--- src/rtl/hilo_muldiv_unit.sv ---
// rtl/hilo_muldiv_unit.sv - iterative unsigned MULTU/DIVU unit owning the HI/LO registers
module hilo_muldiv_unit #(
  parameter int WIDTH = 32
) (
  input  logic             clk,
  input  logic             rst_n,
  input  logic             start_mul,
  input  logic             start_div,
  input  logic [WIDTH-1:0] op_a,
  input  logic [WIDTH-1:0] op_b,
  input  logic [1:0]       lh_sel,
  output logic [WIDTH-1:0] lh_out,
  output logic [WIDTH-1:0] hi,
  output logic [WIDTH-1:0] lo,
  output logic             busy,
  output logic             done,
  output logic             div_by_zero
);

  localparam int CW = $clog2(WIDTH);

  typedef enum logic [1:0] {
    IDLE = 2'd0,
    MUL  = 2'd1,
    DIV  = 2'd2
  } state_t;

  state_t           state_q, state_d;
  logic [CW-1:0]    cnt_q, cnt_d;
  logic [WIDTH:0]   acc_q, acc_d;
  logic [WIDTH-1:0] mcand_q, mcand_d;
  logic [WIDTH-1:0] sreg_q, sreg_d;
  logic [WIDTH-1:0] hi_q, hi_d;
  logic [WIDTH-1:0] lo_q, lo_d;
  logic             busy_q, busy_d;
  logic             done_q, done_d;
  logic             dbz_q, dbz_d;

  logic             last_iter;
  logic [WIDTH:0]   mul_sum;
  logic [WIDTH:0]   div_shift;
  logic [WIDTH+1:0] div_diff;
  logic             div_neg;
  logic [WIDTH:0]   div_rem;

  // Datapath for one iteration; the extra top bit of div_diff is the borrow of the trial subtract.
  always_comb begin
    last_iter = (cnt_q == CW'(WIDTH - 1));
    mul_sum   = acc_q + ({(WIDTH+1){sreg_q[0]}} & {1'b0, mcand_q});
    div_shift = {acc_q[WIDTH-1:0], sreg_q[WIDTH-1]};
    div_diff  = {1'b0, div_shift} - {2'b00, mcand_q};
    div_neg   = div_diff[WIDTH+1];
    div_rem   = div_neg ? div_shift : div_diff[WIDTH:0];
  end

  always_comb begin
    state_d = state_q;
    cnt_d   = cnt_q;
    acc_d   = acc_q;
    mcand_d = mcand_q;
    sreg_d  = sreg_q;
    hi_d    = hi_q;
    lo_d    = lo_q;
    busy_d  = busy_q;
    done_d  = 1'b0;
    dbz_d   = dbz_q;

    case (state_q)
      IDLE: begin
        if (start_mul) begin
          mcand_d = op_a;
          sreg_d  = op_b;
          acc_d   = '0;
          cnt_d   = '0;
          dbz_d   = 1'b0;
          busy_d  = 1'b1;
          state_d = MUL;
        end else if (start_div) begin
          mcand_d = op_b;
          sreg_d  = op_a;
          acc_d   = '0;
          cnt_d   = '0;
          dbz_d   = (op_b == '0);
          busy_d  = 1'b1;
          state_d = DIV;
        end
      end

      // {acc, sreg} shifts right as one 2*WIDTH register; product low bits enter from the top.
      MUL: begin
        acc_d  = {1'b0, mul_sum[WIDTH:1]};
        sreg_d = {mul_sum[0], sreg_q[WIDTH-1:1]};
        cnt_d  = cnt_q + 1'b1;
        if (last_iter) begin
          hi_d    = mul_sum[WIDTH:1];
          lo_d    = {mul_sum[0], sreg_q[WIDTH-1:1]};
          busy_d  = 1'b0;
          done_d  = 1'b1;
          state_d = IDLE;
        end
      end

      // sreg shifts dividend bits out of the top while quotient bits enter at the bottom.
      DIV: begin
        acc_d  = div_rem;
        sreg_d = {sreg_q[WIDTH-2:0], ~div_neg};
        cnt_d  = cnt_q + 1'b1;
        if (last_iter) begin
          hi_d    = div_rem[WIDTH-1:0];
          lo_d    = {sreg_q[WIDTH-2:0], ~div_neg};
          busy_d  = 1'b0;
          done_d  = 1'b1;
          state_d = IDLE;
        end
      end

      default: begin
        state_d = IDLE;
        busy_d  = 1'b0;
      end
    endcase
  end

  always_ff @(posedge clk or negedge rst_n) begin
    if (!rst_n) begin
      state_q <= IDLE;
      cnt_q   <= '0;
      acc_q   <= '0;
      mcand_q <= '0;
      sreg_q  <= '0;
      hi_q    <= '0;
      lo_q    <= '0;
      busy_q  <= 1'b0;
      done_q  <= 1'b0;
      dbz_q   <= 1'b0;
    end else begin
      state_q <= state_d;
      cnt_q   <= cnt_d;
      acc_q   <= acc_d;
      mcand_q <= mcand_d;
      sreg_q  <= sreg_d;
      hi_q    <= hi_d;
      lo_q    <= lo_d;
      busy_q  <= busy_d;
      done_q  <= done_d;
      dbz_q   <= dbz_d;
    end
  end

  always_comb begin
    lh_out = '0;
    case (lh_sel)
      2'b01:   lh_out = lo_q;
      2'b10:   lh_out = hi_q;
      default: lh_out = '0;
    endcase
  end

  assign hi          = hi_q;
  assign lo          = lo_q;
  assign busy        = busy_q;
  assign done        = done_q;
  assign div_by_zero = dbz_q;

endmodule

--- config.mk ---
export PLATFORM = asap7
export DESIGN_NAME = hilo_muldiv_unit
export DESIGN_NICKNAME = d
export VERILOG_FILES = /design/src/rtl/hilo_muldiv_unit.sv
export SDC_FILE = /design/constraint.sdc
export NUM_CORES = 1
export LEC_CHECK = 0
export BUFFER_PORTS_ARGS = -buffer_cell BUFx2_ASAP7_75t_R
export CAP_MARGIN = 10
export CORE_MARGIN = 1
export CORE_UTILIZATION = 50
export CORNER = BC
export DETAILED_ROUTE_END_ITERATION = 12
export PLACE_DENSITY = 0.84
export REMOVE_ABC_BUFFERS = 1
export SYNTH_ARGS = -nofsm -noshare
export SYNTH_HDL_FRONTEND = slang
export SYNTH_SLANG_ARGS = --single-unit
--- constraint.sdc ---
# times in ps, capacitances in fF
create_clock -name clk -period 370 [get_ports clk]
set_input_delay 55.5 -clock clk [delete_from_list [all_inputs] [get_ports clk]]
set_output_delay 55.5 -clock clk [all_outputs]
set_load 1 [all_outputs]
Word level (Yosys, flattened, before mapping). Cells that the tools add are included.

Bits in registers: 171. Bits of input ports: 70.

Add/subtract/negate cells: 3. Eq/ne operators: 9. Mux-type cells: 31. Bitwise gates (word level): 2. Reduce and logical (&&, ||, !) cells: 12.

Operators with widths (count): 2-to-1 mux 32 bit (8); one-hot mux 32 bit (2 select lines) (3); 2-to-1 mux 33 bit (3); one-hot mux 33 bit (3 select lines) (1); one-hot mux 32 bit (3 select lines) (1); subtractor 33 x 32 -> 34 bit (1); adder 33 bit (1); bitwise AND 33 x 32 -> 33 bit (1); logical NOT 32 bit (1); 2-to-1 mux 5 bit (2); one-hot mux 5 bit (2 select lines) (1); AND reduction 2 bit (4); 2-to-1 mux 1 bit (7); 2-to-1 mux 2 bit (3); nonzero test 2 bit (3); adder 5 x 1 -> 5 bit, second input constant (1); == test 5 bit, second input constant (1); == test 2 x 1 -> 1 bit, second input constant (2); == test 2 bit, second input constant (2); != test 2 bit, second input constant (2); one-hot mux 2 bit (2 select lines) (1); != test 3 bit, second input constant (1); AND reduction 3 bit (1); nonzero test 3 bit (1); other kinds (5) (5).

Depth between registers and ports, before layout. Gate-level depths: netlist (run 1).

Depth in word-level cells: 4. Depth in mapped cells: 17. Depth with buffers taken out: 12.

Least setup slack after synthesis (run 1). No wires, ideal clock.

Path kind: reg2reg. From: register sreg_q[0]. To: register acc_q[29]. Setup time: 5.8 ps. Data arrival time: 404.9 ps. Data required time: 364.2 ps. Setup slack: -40.7 ps. Cell stages (with the launch flop): 18. Period minus slack after synthesis: 410.7 ps. Cell sequence: DFFASRHQNx1 BUFx6f BUFx4f BUFx2 BUFx3 BUFx2 OR2x2 FAx1 INVx1 AO21x1 OA33x2 AO22x1 AO211x2 OA211x2 OA211x2 OA222x2 XOR2x1 AO221x1.

Cells in the longest elaborated chain, start to end: 3.

RTL lines: start: declaration (line 32) `logic [WIDTH-1:0] sreg_q, sreg_d;`; start signal: assignment (line 141) `sreg_q <= sreg_d;`; bitwise AND 33 x 32 -> 33 bit (line 49) `mul_sum = acc_q + ({(WIDTH+1){sreg_q[0]}} & {1'b0, mcand_q});`; adder 33 bit (line 49); one-hot mux 33 bit (3 select lines) (line 68) `case (state_q)`; end signal: assignment (line 128) `acc_q <= '0;`; end signal: assignment (line 139) `acc_q <= acc_d;`; end: declaration (line 30) `logic [WIDTH:0] acc_q, acc_d;`.

No other way between the ends. A chain may end at the register's enable or synchronous reset.

Worst setup path after layout (run 1).
From: register sreg_q[0]. To: register acc_q[26].

Same word-level chain as after synthesis.

==> results of run 1 <==
critical path, stage by stage (launching register included):
cell	delay [ps]
DFFASRHQNx1	50
BUFx6f	23
BUFx6f	29
NOR2x1	17
AND2x2	18
AO32x1	21
AND4x1	29
AND4x1	23
AO221x1	29
OA31x2	24
XNOR2x2	27
OA221x2	29
OAI21x1	6
power breakdown:
group,switching [uW],internal [uW],leakage (uW)
clock network,343,476,0.00672
logic,2940,2720,0.133
registers,344,898,0.0188
total,3630,4100,0.158
worst paths after layout:
kind / start / endpoint / slack [ps]
setup / recovery: sreg_q[0] / acc_q[26] / -2
hold / removal: op_b[14] / div_by_zero / 8
setup reg to reg: sreg_q[0] / acc_q[26] / -2
hold reg to reg: div_by_zero / div_by_zero / 39
max in group asynchronous: rst_n / mcand_q[1] / 243
min in group asynchronous: rst_n / hi[29] / 18
timing repair:
action,CTS,global route
hold buffers,0,0
setup buffers,0,4
endpoints found under the setup margin,0,12
cell type report:
type | instances | share of cell area (%)
multi-input combinational | 1381 | 57.8
sequential | 171 | 23.9
timing repair buffer | 261 | 7.67
inverter | 204 | 3.32
tie | 171 | 2.75
clock buffer | 19 | 2.10
tap | 162 | 1.74
clock inverter | 13 | 0.693
flip-flops by register name (all words and copies together) (netlist names):
name,flops
acc_q,33
sreg_q,32
state_q,2
lo,32
hi,32
mcand_q,32
cnt_q,5
div_by_zero,1
busy,1
done,1
placed cells by master (no fill, tap or decap), types with 18 or more instances in the layout:
master and instances:
AOI22x1 41, NOR2x1 81, AO22x1 20, AO21x1 225, XOR2x2 18, BUFx3 88, AND3x1 47, MAJx2 30
OAI21x1 38, AO32x1 22, DFFASRHQNx1 171, AND2x2 114, OR4x1 21, OA22x2 24, OA211x2 96, TIEHIx1 171
INVx1 197, OA21x2 68, BUFx2 166, OR2x2 37, AOI21x1 60, OAI22x1 36, AO221x1 69, XNOR2x2 110
NAND2x1 91, OR3x1 48
routing by layer:
| metal | share of wire (%) | vias to the layer above | global-route usage [%] |
|---|---|---|---|
| M7 | 0 | - | 0.0287 |
| M6 | 0.057 | 0 | 0.0105 |
| M5 | 2.7 | 6 | 2.75 |
| M4 | 15 | 198 | 4.03 |
| M3 | 52 | 2122 | 30.3 |
| M2 | 30 | 11447 | 30.8 |
| M1 | - | 7222 | - |
kinds of logic after synthesis:
| group | share of synthesized area, % |
|---|---|
| compound gates | 35.8 |
| xor+xnor | 8.62 |
| fa+ha+maj | 1.78 |
| buf+inv | 9.17 |
| flops | 26.6 |
| other cells | 0.0179 |
| simple gates | 18.1 |
stage by stage:
stage / util, % / area, um^2
after detailed placement: 54.7 / 264
after floorplan: - / 238
after global routing: 56.4 / 272
after CTS: 56.3 / 271
final: 56.4 / 272
after global placement: 54.7 / 264
==> metrics.cfg, run 1 <==
[drt]
viasPerCell = 8.81
postRouteAntennaNets = 0
drcViolationCount = 0
dr_total_vias = 20995
drtIter0Drc = 611
drtPass1Iterations = 7
drt_wl_total_um = 6970
route.m3.wl_um = 3620
drt-wirelength-per-cell_um = 2.93
wl_m4_um = 1040
wl_m2_um = 2120

[placed_design]
dpl.hpwl_um = 5250
dpl.cell_count = 2346
place_congestion = 0.653
place_ws_ps = 7.33
port_buffers = 168

[yosys]
synthesis.instances = 1926
synth_flop_cell = DFFASRHQNx1
synth-seq-area-share_pct = 26.6
ys_seq_elements = 171
yosysUniqueCellTypes = 51
synth_area_leaders = DFFASRHQNx1 27%, AO21x1 8.1%, XNOR2x2 7.2%
synthTopCellsByCount = 225 x AO21x1, 197 x INVx1, 171 x DFFASRHQNx1
synth.most_common_cell = AO21x1
netlist_area_um2 = 244
yosysWarnings = 1
synth_top_area_share_pct = 26.6
synth.avg_cell_area_um2 = 0.127
synthArstFlopShare_pct = 100
synth_top_cell_by_area = DFFASRHQNx1

[cells_and_area]
seqCellArea_um2 = 64.8
synthToLayoutAreaGrowth_pct = 11.2
multi_input_area_um2 = 157
antenna_cells = 0
fin_cells = 2382
nNetsFinal = 2279
n_fill_cell = 2278
layout-drive-gt1-share_pct = 37.6

[floorplanning]
start_util_pct = 50.7
num_rows = 81
pin_count = 169
fp.dieH_um = 24.1
core_area_um2 = 482
fp.dieArea_um2 = 581
fp.dieW_um = 24.1

[sta]
hold_viol_final = 0
slew_headroom_pct = 28.5
fin_worst_skew_ps = 19.7
post-route-period-util_pct = 100
fmax_mhz = 2690
final.setup.worst_slack_ps = -1.85
hold_slack_ps = 8.21
tightestPinTransition_ps = 229
setup_viol = 4
post-route-min-period_ps = 372
slew_violations = 0
fin_setup_tns_ps = -4.94

[power_and_ir_drop]
power.leakage_uw = 0.158
ir_drop_uv = 11000
power_uw = 7730
power.density_nw_per_um2 = 28500

[global_routing]
grt_pass1_wl_um = 10300
groute.usage.overall_pct = 14.0
grt_pass1_vias = 18195
grt_remaining_overflow = 0
grt_max_degree = 67

[outcome]
status = finished with violations
violations = negative setup slack

[critical_path]
worstSetupPathType = reg2reg
r2r_cells = 12
crit_path_end_kind = flip-flop
crit_fanout = 26
cp_data_arrival_time_ps = 414
cp-start-kind = flip-flop
required_ps = 412

[worst_hold_path]
hold_class = in2reg
min_path_cells = 3

[clock_tree]
h-tree-depth = 4
clk_pin_slew_ps = 12
root_buffer = BUFx8
postCtsResizedCells = 0
clock_latency_ps = 74
cts_sinks = 171
cts_tree = done
cts_buffer_depth = 2
cts_buffers = 17

[job]
cap_violations = 0

(Power assumes the default switching activity.)
==> run 2, diff against run 1 <==
clock period = 330 ps   (was 370 ps; I/O delays follow)
==> metrics.cfg, run 2 (synthesis results as in run 1) <==
[cells_and_area]
synthToLayoutAreaGrowth_pct = 16.4
nNetsFinal = 2395
layout.cells.most_common = AO21x1
antenna_cells = 0
layout-drive-gt1-share_pct = 41.7
top_register = acc_q
fin_cells = 2498
largest_reg_flops = 33
layout_common_cells = 223 x AO21x1, 196 x INVx1, 191 x BUFx3, 171 x DFFASRHQNx1, 171 x TIEHIx1

[sta]
slew_violations = 0
rsz0062_at_grt = yes
final.setup.worst_slack_ps = -15.4
fmax_mhz = 2900
hold_viol_final = 0
setup_viol = 16
post-route-period-util_pct = 105
post-route-min-period_ps = 345
slew_headroom_pct = 52.3
fin_worst_skew_ps = 16.5
tightestPinTransition_ps = 153

[critical_path]
cp_data_arrival_time_ps = 388
required_ps = 372
crit_fanout = 4
cpMostUsedCell = OA211x2
crit_path_end_kind = flip-flop
worstSetupPathType = reg2reg
critPathSlowestCell = DFFASRHQNx1
cp-start-kind = flip-flop
slowest_delay_ps = 50
path_cells = OR3x1 > FAx1 > INVx1 > AO21x1 > OA33x2 > AO22x2 > AO211x2 > OA211x2 > OA211x2 > OA222x2 > XOR2x1 > AO221x1

[floorplanning]
num_rows = 81
core_area_um2 = 482
start_util_pct = 50.7
fp.dieH_um = 24.1
pin_count = 169
fp.dieArea_um2 = 581
fp.dieW_um = 24.1

[drt]
drtIter0Drc = 712
drtPass1Iterations = 4
drt-wirelength-per-cell_um = 2.89
postRouteAntennaNets = 0
dr_total_vias = 21672
drt_wl_total_um = 7210
viasPerCell = 8.68
drcViolationCount = 0

[placed_design]
port_buffers = 168
place_congestion = 0.663
dpl.hpwl_um = 5430
place_ws_ps = -10.5
dpl.cell_count = 2432

[clock_tree]
cts_buffers = 17
root_buffer = BUFx8
clk_pin_slew_ps = 11
cts_tree = done
clock_latency_ps = 71
h-tree-depth = 4
cts_hold_buf = 0
cts_buffer_depth = 2
cts_sinks = 171

[global_routing]
grt_pass1_wl_um = 10600
grt_pass1_vias = 18842
groute.usage.overall_pct = 14.3
grt_remaining_overflow = 0
grt_max_degree = 67

[outcome]
violations = negative setup slack
status = finished with violations

[worst_hold_path]
hold_class = in2reg

[power_and_ir_drop]
power.leakage_uw = 0.170
ir_drop_uv = 16200
power.density_nw_per_um2 = 32500

[job]
cap_violations = 0

-- run 2: changes by cell type in the layout (fill, tap and decap cells not counted), sizes merged --
cell	delta
CKINVDC	+3
INV	-1
BUF	+114
-- run 2: where the power goes --
group	internal (uW)	switching (uW)	leakage (uW)	total (uW)
clock	503	402	0.00659	906
sequential	1010	351	0.0188	1360
combinational	3460	3510	0.145	6970
total	4970	4260	0.170	9230
-- run 2: area by class of cell --
| cell class | instances | area, um^2 |
|---|---|---|
| Fill cell | 2212 | 198 |
| Tap cell | 162 | 4.72 |
| Clock inverter | 15 | 2.80 |
| Inverter | 204 | 9.04 |
| Clock buffer | 17 | 5.31 |
| Timing Repair Buffer | 377 | 31.9 |
| Tie cell | 171 | 7.48 |
| Multi-Input combinational cell | 1381 | 158 |
| Sequential cell | 171 | 64.8 |
-- run 2: metal layers --
layer	wire length, um	part of all wire, %	GRT usage [%]	up-vias
M7	0	0	0	-
M6	4	0.056	0	0
M5	259	3.6	3.38	8
M4	1200	17	4.41	252
M3	3730	52	31.1	2353
M2	2020	28	30.8	11605
M1	-	-	-	7454
-- run 2: timing repair --
item,in CTS,in global routing
endpoints found under the hold margin,0,0
endpoints found under the setup margin,23,53
gates cloned,1,1
pin swaps,23,44
resized for setup,15,23
setup buffers,19,13
-- run 2: path summary, 6_finish.rpt --
check | from | to | slack [ps] | depth (start not counted)
worst min register to register | div_by_zero | div_by_zero | 38 | 1
worst max register to register | mcand_q[0] | acc_q[29] | -15 | 12
worst min-delay path | op_b[14] | div_by_zero | 4 | 3
max in group asynchronous | rst_n | hi[28] | 216 | 2
worst max-delay path | mcand_q[0] | acc_q[29] | -15 | 12
min in group asynchronous | rst_n | hi[15] | 6 | 1
-- run 2: worst max-delay path, delay by kind of cell, from the launching register on --
kind                     cells  cell delay, ps
buffers and inverters        1              15
AND/OR/NAND/NOR              1              32
adder cells (fa/ha/maj)      1              26
XOR/XNOR                     1              11
AO/OA/AOI/OAI                8             186
flip-flops                   1              50
-- run 2: through the flow --
step                util (%)  power [uW]  hold WS [ps]  instance area, um^2  setup TNS, ps
floorplan                  -        6700          32.6                  238         -65832
global placement        56.3        7860          38.4                  271          -22.3
detailed placement      56.3        7940          38.5                  271          -52.8
CTS                     58.5        8980          4.36                  282          -34.1
global route            59.0        9410          1.93                  284           -192
finish                  59.0        9230          4.39                  284          -88.0
